==> config.mk <==
export PLATFORM = ihp-sg13g2
export DESIGN_NAME = t02_wb_manager_flat
export DESIGN_NICKNAME = d
export VERILOG_FILES = /design/src/rtl/t02_wb_manager_pkg.sv /design/src/rtl/t02_wb_manager_if.sv /design/src/rtl/t02_wb_timeout.sv /design/src/rtl/t02_wb_manager.sv /design/src/flat_wrapper.sv
export SDC_FILE = /design/constraint.sdc
export NUM_CORES = 1
export LEC_CHECK = 0
export ABC_CLOCK_PERIOD_IN_PS = 3500
export BUFFER_PORTS_ARGS = -buffer_cell sg13g2_buf_2
export CAP_MARGIN = 0
export CORE_UTILIZATION = 52
export CTS_BUF_LIST = sg13g2_buf_16
export DETAILED_ROUTE_END_ITERATION = 16
export PLACE_DENSITY_LB_ADDON = 0.15
export SLEW_MARGIN = 20
export SYNTH_ARGS = -nofsm -noshare
export SYNTH_HDL_FRONTEND = slang
export SYNTH_SLANG_ARGS = --single-unit
==> constraint.sdc <==
create_clock -name clk -period 3.5 [get_ports clk]
set_input_delay 0.35 -clock clk [delete_from_list [all_inputs] [get_ports clk]]
set_output_delay 0.35 -clock clk [all_outputs]
set_load 0.01 [all_outputs]
==> src/rtl/t02_wb_manager_pkg.sv <==
// Purpose: shared types and constants for the Wishbone manager slice.
// Latency: n/a (declarations only).
// Backpressure: n/a.
package t02_pkg;

    typedef enum logic [1:0] {
        IDLE = 2'd0,
        BUS  = 2'd1,
        DONE = 2'd2
    } wb_state_t;

    localparam logic [3:0] WB_SEL_ALL = 4'hF;

endpackage

==> src/rtl/t02_wb_manager_if.sv <==
// Purpose: Wishbone classic-cycle bus bundle between the manager and the SoC fabric.
// Latency: n/a (wires only).
// Backpressure: the slave holds off completion by withholding ACK_I.
interface t02_wb_manager_if;
    logic [31:0] ADR_O;
    logic [31:0] DAT_O;
    logic [3:0]  SEL_O;
    logic        WE_O;
    logic        STB_O;
    logic        CYC_O;
    logic [31:0] DAT_I;
    logic        ACK_I;

    modport master (
        output ADR_O, DAT_O, SEL_O, WE_O, STB_O, CYC_O,
        input  DAT_I, ACK_I
    );

    modport slave (
        input  ADR_O, DAT_O, SEL_O, WE_O, STB_O, CYC_O,
        output DAT_I, ACK_I
    );
endinterface

==> src/rtl/t02_wb_timeout.sv <==
// Purpose: loadable up-counter that flags when the next count would reach TIMEOUT.
// Latency: expired is combinational from the current count and enable.
// Backpressure: none; the owner decides when to clear or enable.
module t02_wb_timeout #(
    parameter int TIMEOUT = 255,
    parameter int CW      = $clog2(TIMEOUT + 1)
) (
    input  logic          clk,
    input  logic          rst,
    input  logic          clr,
    input  logic          ld,
    input  logic [CW-1:0] ld_val,
    input  logic          en,
    output logic          expired
);

    localparam logic [CW:0] LIMIT = (CW+1)'(TIMEOUT);

    logic [CW-1:0] cnt;

    // Clear has priority over load, load over counting.
    always_ff @(posedge clk or posedge rst) begin
        if (rst) begin
            cnt <= '0;
        end else if (clr) begin
            cnt <= '0;
        end else if (ld) begin
            cnt <= ld_val;
        end else if (en) begin
            cnt <= cnt + CW'(1);
        end
    end

    // Expires on the cycle whose increment would land on TIMEOUT.
    assign expired = en && (({1'b0, cnt} + (CW+1)'(1)) == LIMIT);

endmodule

==> src/rtl/t02_wb_manager.sv <==
// Purpose: turns a level-held RAM request into one Wishbone classic cycle at a time.
// Latency: request-to-ready is 2 cycles plus ACK wait states; aborts after TIMEOUT bus cycles.
// Backpressure: busy_o stays high from the request cycle until the one-cycle DONE state.
module t02_wb_manager
    import t02_pkg::*;
#(
    parameter int         TIMEOUT     = 255,
    parameter logic [3:0] SEL_DEFAULT = WB_SEL_ALL
) (
    input  logic                     clk,
    input  logic                     RST,
    input  logic                     Ren,
    input  logic                     Wen,
    input  logic [31:0]              ramaddr,
    input  logic [31:0]              ramstore,
    output logic [31:0]              ramload,
    output logic                     busy_o,
    output logic                     err_o,
    t02_wb_manager_if.master         wb
);

    localparam int CW = $clog2(TIMEOUT + 1);

    wb_state_t state;
    logic      req_vld;
    logic      tmo_clr;
    logic      tmo_en;
    logic      tmo_expired;

    // Ren=Wen=1 is the controller's idle code, so only an exclusive request counts.
    assign req_vld = Ren ^ Wen;
    assign tmo_clr = (state == IDLE) && req_vld;
    assign tmo_en  = (state == BUS) && !wb.ACK_I;

    t02_wb_timeout #(
        .TIMEOUT (TIMEOUT),
        .CW      (CW)
    ) u_timeout (
        .clk     (clk),
        .rst     (RST),
        .clr     (tmo_clr),
        .ld      (1'b0),
        .ld_val  ('0),
        .en      (tmo_en),
        .expired (tmo_expired)
    );

    // Sequencer and bus-side registers: latch on entry, freeze through BUS, release on ACK or timeout.
    always_ff @(posedge clk or posedge RST) begin
        if (RST) begin
            state    <= IDLE;
            ramload  <= '0;
            wb.ADR_O <= '0;
            wb.DAT_O <= '0;
            wb.SEL_O <= '0;
            wb.WE_O  <= 1'b0;
            wb.STB_O <= 1'b0;
            wb.CYC_O <= 1'b0;
            err_o    <= 1'b0;
        end else begin
            err_o <= 1'b0;
            case (state)
                IDLE: begin
                    if (req_vld) begin
                        wb.ADR_O <= ramaddr;
                        wb.DAT_O <= Wen ? ramstore : 32'h0;
                        wb.WE_O  <= Wen;
                        wb.SEL_O <= SEL_DEFAULT;
                        wb.CYC_O <= 1'b1;
                        wb.STB_O <= 1'b1;
                        state    <= BUS;
                    end
                end
                BUS: begin
                    // ACK wins over a simultaneous expiry.
                    if (wb.ACK_I) begin
                        if (!wb.WE_O) begin
                            ramload <= wb.DAT_I;
                        end
                        wb.CYC_O <= 1'b0;
                        wb.STB_O <= 1'b0;
                        wb.WE_O  <= 1'b0;
                        state    <= DONE;
                    end else if (tmo_expired) begin
                        wb.CYC_O <= 1'b0;
                        wb.STB_O <= 1'b0;
                        wb.WE_O  <= 1'b0;
                        err_o    <= 1'b1;
                        state    <= DONE;
                    end
                end
                DONE: begin
                    state <= IDLE;
                end
                default: begin
                    state <= IDLE;
                end
            endcase
        end
    end

    // Busy mirrors the request in IDLE so the controller never sees a false ready.
    always_comb begin
        busy_o = 1'b0;
        case (state)
            IDLE:    busy_o = req_vld;
            BUS:     busy_o = 1'b1;
            default: busy_o = 1'b0;
        endcase
    end

endmodule

==> src/flat_wrapper.sv <==
// flat-port wrapper written by rule: the top's interface ports become plain ports
module t02_wb_manager_flat import t02_pkg::*;
#(
    parameter int         TIMEOUT     = 255,
    parameter logic [3:0] SEL_DEFAULT = WB_SEL_ALL
)
  (clk, RST, Ren, Wen, ramaddr, ramstore, ramload, busy_o, err_o, wb_ADR_O, wb_DAT_O, wb_SEL_O, wb_WE_O, wb_STB_O, wb_CYC_O, wb_DAT_I, wb_ACK_I);
  t02_wb_manager_if wb_i ();
  input  logic clk;
  input  logic RST;
  input  logic Ren;
  input  logic Wen;
  input  logic [31:0] ramaddr;
  input  logic [31:0] ramstore;
  output logic [31:0] ramload;
  output logic busy_o;
  output logic err_o;
  output wire logic [$bits(wb_i.ADR_O)-1:0] wb_ADR_O;
  output wire logic [$bits(wb_i.DAT_O)-1:0] wb_DAT_O;
  output wire logic [$bits(wb_i.SEL_O)-1:0] wb_SEL_O;
  output wire logic [$bits(wb_i.WE_O)-1:0] wb_WE_O;
  output wire logic [$bits(wb_i.STB_O)-1:0] wb_STB_O;
  output wire logic [$bits(wb_i.CYC_O)-1:0] wb_CYC_O;
  input wire logic [$bits(wb_i.DAT_I)-1:0] wb_DAT_I;
  input wire logic [$bits(wb_i.ACK_I)-1:0] wb_ACK_I;
  assign wb_ADR_O = wb_i.ADR_O;
  assign wb_DAT_O = wb_i.DAT_O;
  assign wb_SEL_O = wb_i.SEL_O;
  assign wb_WE_O = wb_i.WE_O;
  assign wb_STB_O = wb_i.STB_O;
  assign wb_CYC_O = wb_i.CYC_O;
  assign wb_i.DAT_I = wb_DAT_I;
  assign wb_i.ACK_I = wb_ACK_I;
  t02_wb_manager #(.TIMEOUT(TIMEOUT), .SEL_DEFAULT(SEL_DEFAULT)) u_core (.clk(clk), .RST(RST), .Ren(Ren), .Wen(Wen), .ramaddr(ramaddr), .ramstore(ramstore), .ramload(ramload), .busy_o(busy_o), .err_o(err_o), .wb(wb_i));
endmodule
Yosys cells after proc, flatten, opt, wreduce, memory -nomap -nowiden
Index checks and enable logic that the tools add are counted.
- add/sub/neg operators: 2
- equal/unequal tests: 4
- multiplexer cells: 17
- bitwise gates (word level): 2
- reductions and logical operators: 11
- operator list (cell ; number):
    $mux W32 ; 1
    $mux W8 ; 2
    $add A8 B1 Y9 const B ; 1
    $eq A9 B8 Y1 const B ; 1
    $add A8 B1 Y8 const B ; 1
    $mux W1 ; 7
    $mux W2 ; 3
    $pmux W1 S2 ; 3
    $reduce_and A3 Y1 ; 2
    $pmux W2 S2 ; 1
    $reduce_and A2 Y1 ; 2
    $reduce_bool A2 Y1 ; 2
    $logic_and A1 B1 Y1 ; 3
    $ne A3 B2 Y1 const B ; 1
    $eq A2 B1 Y1 const B ; 1
    $logic_not A2 Y1 ; 1
    $ne A2 B1 Y1 const B ; 1
    $logic_not A1 Y1 ; 1
    $not A1 Y1 ; 1
    $xor A1 B1 Y1 ; 1
- register bits: 110
- output and inout bits: 105
- word-level logic and storage cells: 45

Depth between registers and ports, before layout
Gate-level depths: netlist of run 1.
- depth after elaboration: 6
- mapped depth: 7
- mapped depth without buffers: 4

By module
A second synthesis of run 1 with hierarchy kept.
- cells, all modules: 330
- area, all modules: 8380.7 µm²
- by module, submodules not included (module ; times used ; cells each ; area an instance (µm²) ; sequential area each (µm²)):
    t02_wb_manager ; 1 ; 277 ; 7564.2 ; 4996.9
    t02_wb_timeout ; 1 ; 53 ; 816.5 ; 391.9

Worst setup path after synthesis of run 1
OpenSTA, ideal clock, no wires.
- path kind: input-to-reg
- start: in Wen
- end: reg u_core.wb.DAT_O[0] (netlist name)
- library setup time: 0.119 ns
- arrival: 0.992 ns
- required time: 3.381 ns
- slack: 2.389 ns
- stages: 7
- buffers on the path: 3
- cell sequence: xnor2_1 -> or3_2 -> buf_4 -> buf_8 -> buf_4 -> a22oi_1 -> inv_1
- longest elaborated chain between the ends: 2
- RTL lines (item ; RTL line ; source):
    from (decl) ; flat_wrapper.sv:12 ; input logic Wen;
    $xor A1 B1 Y1 ; t02_wb_manager.sv:31 ; assign req_vld = Ren ^ Wen;
    $reduce_and A2 Y1 (no source line) ; - ;
Several ways; a longest one is shown, not always the timed one.
A chain may end at the register's enable or synchronous reset.

Worst setup path in the final report of run 1
- start: reg u_core.state[0]
- end: reg u_core.wb.DAT_O[19] (netlist name)
- longest elaborated chain between the ends: 2
- RTL lines (item ; RTL line ; source):
    from (decl) ; t02_wb_manager.sv:24 ; wb_state_t state;
    from (signal assigned) ; t02_wb_manager.sv:51 ; state <= IDLE;
    from (signal assigned) ; t02_wb_manager.sv:71 ; state <= BUS;
    from (signal assigned) ; t02_wb_manager.sv:83 ; state <= DONE;
    $logic_not A2 Y1 ; t02_wb_manager.sv:62 ; case (state)
    $reduce_and A2 Y1 (no source line) ; - ;
Every way passes these cells.

==> results of run 1 <==
[worst paths after layout]
path                            cells past startpoint                               to  slack [ns]
worst max-delay path                                7  u_core.wb.DAT_O[19]$_DFFE_PP0P_        1.93
max in group asynchronous                           5  u_core.wb.ADR_O[31]$_DFFE_PP0P_        2.20
worst min-delay path                                2      u_core.wb.STB_O$_DFFE_PP0P_        0.31
worst max register to register                      7  u_core.wb.DAT_O[19]$_DFFE_PP0P_        1.93
worst min register to register                      2      u_core.wb.STB_O$_DFFE_PP0P_        0.31
min in group asynchronous                           2   u_core.ramload[10]$_DFFE_PP0P_        0.49
[cell type report]
class	count	area, sq um
clock buffer	17	771.1
inverter	40	217.7
clock inverter	2	10.89
multi-input combinational	153	2107
sequential	110	5389
fill	656	4327
timing repair buffer	238	2099
[where the power goes]
part | internal, W | total [W] | switching [W]
Combinational | 0.000627 | 0.00115 | 0.000520
Sequential | 0.00247 | 0.00267 | 0.000207
Clock | 0.000702 | 0.00104 | 0.000336
[metal layers]
| metal | wire length [microns] | vias to the layer above | global-route usage [%] |
|---|---|---|---|
| Metal4 | 171 | 0 | 0.01783 |
| Metal1 | - | 1678 | - |
| Metal5 | 0 | - | 0 |
| Metal2 | 8554 | 1443 | 21.56 |
| Metal3 | 8148 | 35 | 15.27 |
[registers in the layout, summed over array words and instances, names as in the netlist]
| signal | flops |
|---|---|
| u_core.state | 2 |
| u_core.wb.SEL_O | 1 |
| u_core.u_timeout.cnt | 8 |
| u_core.ramload | 32 |
| u_core.wb.WE_O | 1 |
| u_core.wb.STB_O | 1 |
| u_core.wb.ADR_O | 32 |
| u_core.err_o | 1 |
| u_core.wb.DAT_O | 32 |
[cell usage after synthesis (2+ instances only)]
cell        n  area [sq um]
nand2b_1    3         27.22
inv_1      40         217.7
dfrbpq_1  110          5389
a21oi_1     6         54.43
buf_8       4         94.35
xnor2_1     3         43.55
o21ai_1     5         45.36
a21o_1      2         25.40
nor3_1      4         36.29
mux2_1     63          1143
a22oi_1    32         347.2
nor2_1      6         43.55
nand4_1     4         43.55
and4_1      2         29.03
buf_1       7         50.80
mux2_2      2         39.92
nor4_1      2         21.77
buf_4       6         87.09
nand3b_1    2         25.40
nand2_1     4         29.03
nand3_1     7         63.50
[critical path, stage by stage (launching register included)]
cell and delay, ns:
dfrbpq_1 0.24, nor4_2 0.25, buf_1 0.21, buf_1 0.19
buf_1 0.19, buf_1 0.20, a22oi_1 0.10, inv_1 0.05
[logic make-up (layout without fill, tap and decap cells)]
kind of cell              Yosys count  count (layout)  share of synthesized area (%)
DFF                               110             110                          67.76
muxes                              65              65                          14.87
buffers and inverters              58             297                          5.772
AOI/OAI and AO/OA                  45              45                          5.939
and+or+nand+nor                    40              40                          5.110
xor gates and xnor gates            3               3                         0.5475
[through the flow]
stage          power, W  instances  utilization, %
2_1_floorplan  0.003273        321               -
3_3_place_gp   0.003813        541           65.76
3_5_place_dp   0.003845        541           65.76
4_1_cts        0.004893        560           71.00
5_1_grt        0.005061        560           71.00
6_report       0.004858        560           71.00
==> impl_metrics.env, run 1 <==
export IMPL_violations="max-fanout violations"
export IMPL_synth_main_ff_cell="dfrbpq_1"
export IMPL_synth_cells=321
export IMPL_worst_slack_ns=1.933
export IMPL_clkTransAtPathRegs_ns=0.03
export IMPL_drc=0
export IMPL_crit_arrival_ns=1.66
export IMPL_io_pins=206
export IMPL_ctsHtreeMaxLevel=4
export IMPL_syn2layout_area_growth_pct=33.19
export IMPL_hpwl_mm=13.86
export IMPL_yosysWarnings=1
export IMPL_nNetsFinal=661
export IMPL_overflow=0
export IMPL_taps=0
export IMPL_rsz0062_at_grt="no"
export IMPL_finalMaxSlewViolations=0
export IMPL_fmax_mhz=638.2
export IMPL_hp_class="register to register"
export IMPL_worstMarginPinSlew_ns=0.4882
export IMPL_drv_fanout=1
export IMPL_wl_per_cell_microns=30.13
export IMPL_grt_pass1_wl_mm=25.48
export IMPL_ys_types=28
export IMPL_cts_max_path_buffers=2
export IMPL_fin_setup_tns_ns=0
export IMPL_ys_ff_latch=110
export IMPL_clock_sinks=110
export IMPL_status="finished, violations left"
export IMPL_root_buffer="buf_16"
export IMPL_num_vias=3156
export IMPL_critPathLaunchType="register"
export IMPL_hold_viol=0
export IMPL_start_util_pct=53.31
export IMPL_insertedDiodeCount=0
export IMPL_leakage_nw=357.5
export IMPL_antenna_found_initial=0
export IMPL_hold_ws_ns=0.3078
export IMPL_drive_gt1_share_pct=40.89
export IMPL_cts_setup_buffers=0
export IMPL_drtPass1Iterations=4
export IMPL_netlist_area_sq_um=7954
export IMPL_mostFrequentLayoutCell="buf_2"
export IMPL_fp_dieArea_sq_um=25180
export IMPL_die_h_microns=158.7
export IMPL_drt_iter0_markers=183
export IMPL_die_x_microns=158.7
export IMPL_criticalPathCategory="register to register"
export IMPL_fin_area_sq_um=10590
export IMPL_grt_max_degree=17
export IMPL_rows=32
export IMPL_wirelength_mm=16.87
export IMPL_yosysSeqAreaShare_pct=67.76
export IMPL_dpl_cell_area_sq_um=9812
export IMPL_power_density_nw_per_um2=458.6
export IMPL_cts_resized_gates=0
export IMPL_startpoint="u_core.state[0]$_DFFE_PP0P_"
export IMPL_ir_worst_vdd_v=0.005143
export IMPL_max_cap_violations=0
export IMPL_cts_hold_buf=0
export IMPL_io_buffers=205
export IMPL_core_area_sq_um=14920
export IMPL_endpoint_kind="register"
export IMPL_grt_pass1_vias=3504
export IMPL_cts_tree="done"
export IMPL_place_congestion=0.5946
export IMPL_final_cell_mix="buf_2, dfrbpq_1, mux2_1"
export IMPL_insertion_delay_ns=0.22
export IMPL_pre_cts_slack_ns=1.763
export IMPL_fin_skew_ns=0.007702
export IMPL_grt_use_total_pct=9.035
export IMPL_timing_rr_start="u_core.state[0]$_DFFE_PP0P_"
export IMPL_final_min_clock_period_ns=1.567
export IMPL_holdCritStartpoint="u_core.wb.STB_O$_DFFE_PP0P_"
export IMPL_finalSetupViolations=0
export IMPL_fin_crit_sh_pct=44.77
export IMPL_crit_fanout=8
export IMPL_post_synth_cell_area_avg_sq_um=24.78
export IMPL_vias_per_cell=5.636
export IMPL_slew_headroom_pct=80.53
export IMPL_antenna_left=0
export IMPL_synthesis_nets=422
export IMPL_crit_required_ns=3.59
export IMPL_cts_made_buffers=17
(Power assumes the default switching activity.)
==> inputs of run 2 (changes only) <==
--- a/config.mk
+++ b/config.mk
@@ -5,10 +5,10 @@
 export SDC_FILE = /design/constraint.sdc
 export NUM_CORES = 1
 export LEC_CHECK = 0
-export ABC_CLOCK_PERIOD_IN_PS = 3500
+export ABC_CLOCK_PERIOD_IN_PS = 1500
 export BUFFER_PORTS_ARGS = -buffer_cell sg13g2_buf_2
 export CAP_MARGIN = 0
-export CORE_UTILIZATION = 52
+export CORE_UTILIZATION = 48
 export CTS_BUF_LIST = sg13g2_buf_16
 export DETAILED_ROUTE_END_ITERATION = 16
 export PLACE_DENSITY_LB_ADDON = 0.15
==> constraint.sdc (replaced) <==
create_clock -name clk -period 1.5 [get_ports clk]
set_input_delay 0.15 -clock clk [delete_from_list [all_inputs] [get_ports clk]]
set_output_delay 0.15 -clock clk [all_outputs]
set_load 0.01 [all_outputs]
==> impl_metrics.env, run 2 (same netlist as run 1, synthesis figures left out) <==
export IMPL_die_x_microns=163.7
export IMPL_hp_class="input port to register"
export IMPL_final_min_clock_period_ns=1.228
export IMPL_grt_pass1_wl_mm=24.98
export IMPL_mostFrequentLayoutCell="buf_2"
export IMPL_taps=0
export IMPL_status="finished, violations left"
export IMPL_fin_skew_ns=0.005246
export IMPL_grt_pass1_vias=3620
export IMPL_clock_sinks=110
export IMPL_crit_required_ns=1.59
export IMPL_io_buffers=205
export IMPL_crit_arrival_ns=1.32
export IMPL_rsz0062_at_grt="no"
export IMPL_wirelength_mm=16.92
export IMPL_wl_metal4_microns=167
export IMPL_dpl_cell_area_sq_um=9948
export IMPL_cts_hold_buf=0
export IMPL_slew_headroom_pct=82.76
export IMPL_wl_metal3_mm=8.477
export IMPL_worstMarginPinSlew_ns=0.4322
export IMPL_drtPass1Iterations=4
export IMPL_vias_per_cell=5.670
export IMPL_start_util_pct=49.76
export IMPL_drv_fanout=1
export IMPL_grt_use_total_pct=8.387
export IMPL_endpoint_kind="register"
export IMPL_dp_cells=557
export IMPL_power_density_nw_per_um2=1059
export IMPL_cts_setup_buffers=0
export IMPL_crit_fanout=8
export IMPL_cts_resized_gates=0
export IMPL_criticalPathCategory="register to register"
export IMPL_critPathLaunchType="register"
export IMPL_violations="max-fanout violations"
export IMPL_reg_top3="u_core.ramload x32, u_core.wb.ADR_O x32, u_core.wb.DAT_O x32"
export IMPL_wl_per_cell_microns=29.37
export IMPL_leakage_nw=419.7
export IMPL_num_vias=3266
export IMPL_core_area_sq_um=15990
export IMPL_antenna_left=0
export IMPL_final_cells=576
export IMPL_ctsHtreeMaxLevel=4
export IMPL_drc=0
export IMPL_place_congestion=0.5770
export IMPL_grt_max_degree=17
export IMPL_finalMaxSlewViolations=0
export IMPL_cts_made_buffers=17
export IMPL_antenna_found_initial=0
export IMPL_wl_metal2_mm=8.273
export IMPL_highest_signal_layer="Metal4"
export IMPL_io_pins=206
export IMPL_cts_tree="done"
export IMPL_cts_max_path_buffers=2
export IMPL_nNetsFinal=677
export IMPL_fin_setup_tns_ns=0
export IMPL_drt_iter0_markers=91
export IMPL_fill_cells=723
export IMPL_drive_gt1_share_pct=41.15
export IMPL_rows=33
export IMPL_fin_area_sq_um=10730
export IMPL_insertedDiodeCount=0
export IMPL_fin_crit_sh_pct=81.90
export IMPL_die_h_microns=163.7
export IMPL_ir_worst_vdd_v=0.007874
export IMPL_fp_dieArea_sq_um=26810
export IMPL_max_cap_violations=0
export IMPL_finalSetupViolations=0
export IMPL_syn2layout_area_growth_pct=34.90
export IMPL_hold_viol=0
export IMPL_final_cell_mix="buf_2, dfrbpq_1, mux2_1"
export IMPL_hpwl_mm=13.93
export IMPL_clkTransAtPathRegs_ns=0.03
export IMPL_root_buffer="buf_16"
export IMPL_fmax_mhz=814.0
export IMPL_overflow=0
export IMPL_insertion_delay_ns=0.21
-- run 2: where the power goes --
group	switching, W	internal, W
clock network	0.000780	0.00164
registers	0.000479	0.00576
logic	0.00121	0.00149
-- run 2: stage by stage --
step | power [W] | worst slack [ns] | hold slack (ns) | util, %
after floorplan | 0.007620 | 0.1787 | 0.2608 | -
after global placement | 0.008941 | 0.3191 | 0.2962 | 62.23
after detailed placement | 0.008997 | 0.2538 | 0.3067 | 62.23
after CTS | 0.01145 | 0.2493 | 0.09904 | 67.12
after global routing | 0.01184 | 0.1789 | 0.09403 | 67.12
final | 0.01136 | 0.2716 | 0.1182 | 67.12
-- run 2: final timing paths --
kind,depth (start not counted),slack (ns),to,from
min,3,0.12,u_core.wb.DAT_O[23]$_DFFE_PP0P_,ramstore[23]
min in group asynchronous,3,0.32,u_core.ramload[29]$_DFFE_PP0P_,RST
max in group asynchronous,4,0.81,u_core.wb.DAT_O[11]$_DFFE_PP0P_,RST
max,5,0.27,u_core.ramload[20]$_DFFE_PP0P_,u_core.state[1]$_DFFE_PP0P_
max reg2reg,5,0.27,u_core.ramload[20]$_DFFE_PP0P_,u_core.state[1]$_DFFE_PP0P_
min reg2reg,2,0.31,u_core.wb.DAT_O[6]$_DFFE_PP0P_,u_core.wb.DAT_O[6]$_DFFE_PP0P_
-- run 2: area by class of cell --
cell class                      instances  area (sq um)  area share [%]
Sequential cell                       110          5389           50.22
Clock buffer                           17         771.1           7.186
Multi-Input combinational cell        153          2107           19.63
Inverter                               40         219.5           2.046
Timing Repair Buffer                  254          2234           20.81
Clock inverter                          2         10.89          0.1015
-- run 2: routing by layer --
| metal | GRT usage [%] | vias up |
|---|---|---|
| Metal5 | 0 | - |
| Metal4 | 0 | 0 |
| Metal3 | 14.95 | 31 |
| Metal2 | 18.94 | 1521 |
| Metal1 | - | 1714 |
-- run 2: critical path, stage by stage (launching register included) --
cell	delay [ns]
dfrbpq_1	0.23
nand2b_2	0.19
nor3_2	0.11
buf_2	0.15
buf_1	0.22
mux2_1	0.21
==> inputs of run 3 (changes only) <==
--- a/config.mk
+++ b/config.mk
@@ -5,10 +5,11 @@
 export SDC_FILE = /design/constraint.sdc
 export NUM_CORES = 1
 export LEC_CHECK = 0
-export ABC_CLOCK_PERIOD_IN_PS = 1500
+export ABC_AREA = 1
+export ABC_CLOCK_PERIOD_IN_PS = 1100
 export BUFFER_PORTS_ARGS = -buffer_cell sg13g2_buf_2
 export CAP_MARGIN = 0
-export CORE_UTILIZATION = 48
+export CORE_UTILIZATION = 44
 export CTS_BUF_LIST = sg13g2_buf_16
 export DETAILED_ROUTE_END_ITERATION = 16
 export PLACE_DENSITY_LB_ADDON = 0.15
==> constraint.sdc (replaced) <==
create_clock -name clk -period 1.1 [get_ports clk]
set_input_delay 0.11 -clock clk [delete_from_list [all_inputs] [get_ports clk]]
set_output_delay 0.11 -clock clk [all_outputs]
set_load 0.01 [all_outputs]
==> impl_metrics.env, run 3 <==
export IMPL_die_h_microns=169.5
export IMPL_cts_made_buffers=17
export IMPL_r2r_cells=8
export IMPL_crit_fanout=3
export IMPL_synthesis_nets=456
export IMPL_insertion_delay_ns=0.21
export IMPL_clkTransAtPathRegs_ns=0.03
export IMPL_grt_pass1_wl_mm=24.59
export IMPL_endpoint_kind="register"
export IMPL_drc=0
export IMPL_root_buffer="buf_16"
export IMPL_ys_ff_latch=110
export IMPL_insertedDiodeCount=0
export IMPL_synth_cells=355
export IMPL_drtPass1Iterations=4
export IMPL_yosysWarnings=1
export IMPL_hold_path_cell_count=3
export IMPL_multi_input_area_sq_um=2168
export IMPL_netlist_area_sq_um=7960
export IMPL_seq_area_sq_um=5396
export IMPL_syn2layout_area_growth_pct=38.41
export IMPL_start_util_pct=44.93
export IMPL_cts_max_path_buffers=2
export IMPL_io_pins=206
export IMPL_num_vias=3261
export IMPL_critPathLaunchType="register"
export IMPL_hold_viol=0
export IMPL_r2r_end="u_core.wb.WE_O$_DFFE_PP0P_"
export IMPL_core_area_sq_um=17720
export IMPL_status="finished, violations left"
export IMPL_nNetsFinal=720
export IMPL_antenna_left=0
export IMPL_vias_per_cell=5.268
export IMPL_slowest_stage="dfrbpq_2"
export IMPL_drt_iter0_markers=121
export IMPL_cts_tree="done"
export IMPL_power_density_nw_per_um2=1434
export IMPL_ctsHtreeMaxLevel=4
export IMPL_fill_cells=875
export IMPL_fmax_mhz=975.8
export IMPL_reg_top3="u_core.ramload x32, u_core.wb.ADR_O x32, u_core.wb.DAT_O x32"
export IMPL_max_cap_violations=0
export IMPL_wl_metal4_microns=233
export IMPL_leakage_nw=509.5
export IMPL_fin_skew_ns=0.002226
export IMPL_wl_per_cell_microns=27.06
export IMPL_crit_arrival_ns=1.12
export IMPL_final_min_clock_period_ns=1.025
export IMPL_fin_util_pct=62.18
export IMPL_fp_dieArea_sq_um=28730
export IMPL_rows=35
export IMPL_hold_path_end="u_core.wb.DAT_O[8]$_DFFE_PP0P_"
export IMPL_synth_commonest_cells="dfrbpq_1, mux2_1, inv_1, nand2_1, o21ai_1"
export IMPL_grt_use_total_pct=7.690
export IMPL_post_synth_cell_area_avg_sq_um=22.42
export IMPL_criticalPathCategory="register to register"
export IMPL_violations="max-fanout violations"
export IMPL_critPathTopFamily="simple AND/OR/NAND/NOR gates"
export IMPL_yosysSeqAreaShare_pct=67.70
export IMPL_synth_main_ff_cell="dfrbpq_1"
export IMPL_slew_headroom_pct=90.81
export IMPL_final_cell_mix="buf_2, dfrbpq_1, mux2_1"
export IMPL_synth_top_cell_area_share_pct=67.70
export IMPL_grt_max_degree=17
export IMPL_fin_setup_tns_ns=0
export IMPL_finalMaxSlewViolations=0
export IMPL_hp_class="input port to register"
export IMPL_ys_types=23
export IMPL_die_x_microns=169.5
export IMPL_taps=0
export IMPL_crit_top_cell="nand2_2"
export IMPL_worstMarginPinSlew_ns=0.2304
export IMPL_finalSetupViolations=0
export IMPL_wirelength_mm=16.75
export IMPL_crit_required_ns=1.20
export IMPL_grt_pass1_vias=3637
export IMPL_fin_crit_sh_pct=93.17
export IMPL_wl_metal2_mm=8.545
export IMPL_worst_path_buf_inv=0
export IMPL_timing_rr_start="u_core.u_timeout.cnt[2]$_DFFE_PP0P_"
export IMPL_post_synth_top_area_cell="dfrbpq_1"
export IMPL_worstPathCellList="nand2_2, nor2_2, xor2_1, nand2_2, o21ai_1, nand2_2, nand2_1, nand2_1"
export IMPL_reg2reg_slack_ns=0.08
export IMPL_drive_gt1_share_pct=41.03
export IMPL_ir_worst_vdd_v=0.03017
export IMPL_hpwl_mm=13.69
export IMPL_clock_sinks=110
export IMPL_overflow=0
export IMPL_antenna_found_initial=0
export IMPL_io_buffers=205
export IMPL_rsz0062_at_grt="yes"
export IMPL_place_congestion=0.5572
export IMPL_synth_most_common_cell="dfrbpq_1"
export IMPL_max_stage_delay_ns=0.19
export IMPL_drv_fanout=1
export IMPL_wl_metal3_mm=7.969
export IMPL_mostFrequentLayoutCell="buf_2"
export IMPL_holdCritStartpoint="ramstore[8]"
export IMPL_ys_top_cells_by_area="dfrbpq_1, mux2_1, o21ai_1"
run 3: logic make-up (layout without fill, tap and decap cells):
group | after synthesis | in the layout | synth area share [%]
xor gates and xnor gates | 2 | 2 | 0.3647
muxes | 64 | 64 | 14.59
and+or+nand+nor | 74 | 74 | 7.613
DFF | 110 | 110 | 67.70
AOI/OAI and AO/OA | 40 | 40 | 4.627
buffers and inverters | 65 | 329 | 5.106
run 3: layout make-up:
type / count / share of cell area, %
timing repair buffer: 265 / 21.95
clock inverter: 2 / 0.09881
clock buffer: 17 / 6.999
inverter: 45 / 2.289
sequential: 110 / 48.98
multi-input combinational: 180 / 19.68
run 3: worst max-delay path by stage:
stage	cells past startpoint	slack, ns	from	to
5_1_grt	9	-0.04	u_core.u_timeout.cnt[2]$_DFFE_PP0P_	u_core.wb.WE_O$_DFFE_PP0P_
3_5_place_dp	8	0.003	u_core.u_timeout.cnt[0]$_DFFE_PP0P_	u_core.wb.WE_O$_DFFE_PP0P_
6_report	8	0.08	u_core.u_timeout.cnt[2]$_DFFE_PP0P_	u_core.wb.WE_O$_DFFE_PP0P_
2_1_floorplan	8	0.13	u_core.u_timeout.cnt[0]$_DFFE_PP0P_	u_core.wb.WE_O$_DFFE_PP0P_
4_1_cts	9	0.009	u_core.u_timeout.cnt[0]$_DFFE_PP0P_	u_core.wb.WE_O$_DFFE_PP0P_
3_3_place_gp	8	0.05	u_core.u_timeout.cnt[0]$_DFFE_PP0P_	u_core.wb.STB_O$_DFFE_PP0P_
run 3: worst register-to-register path, stage by stage (launching register included):
cell	delay, ns
dfrbpq_2	0.19
nand2_2	0.06
nor2_2	0.09
xor2_1	0.16
nand2_2	0.08
o21ai_1	0.17
nand2_2	0.08
nand2_1	0.04
nand2_1	0.04
run 3: per-stage QoR:
step	worst slack [ns]	hold slack [ns]	cells	total power, W	area [sq um]
finish	0.07518	0.06914	619	0.01579	11020
global route	-0.04189	0.05899	619	0.01652	11020
CTS	0.009154	0.04747	611	0.01595	10950
detailed placement	0.002887	0.2832	591	0.01257	10160
global placement	0.05217	0.2784	589	0.01250	10140
floorplan	0.1271	0.2205	355	0.01048	7965
run 3: metal layers:
layer / global-route usage (%) / vias to the layer above / share of wire [%]
Metal4: 0 / 0 / 1.4
Metal1: - / 1766 / -
Metal5: 0 / - / 0
Metal3: 13.11 / 31 / 48
Metal2: 18.15 / 1464 / 51
run 3: what timing repair did:
item,CTS,global route
pin swaps,1,6
gates resized for setup,0,5
endpoints found under the hold margin,0,0
cloned,0,0
hold buffers,0,0
setup buffers,1,8
endpoints found under the setup margin,1,7
run 3: report_power, final:
group	internal (W)	total [W]	switching (W)
registers	0.00793	0.00853	0.000595
logic	0.00217	0.00394	0.00178
clock network	0.00224	0.00332	0.00109
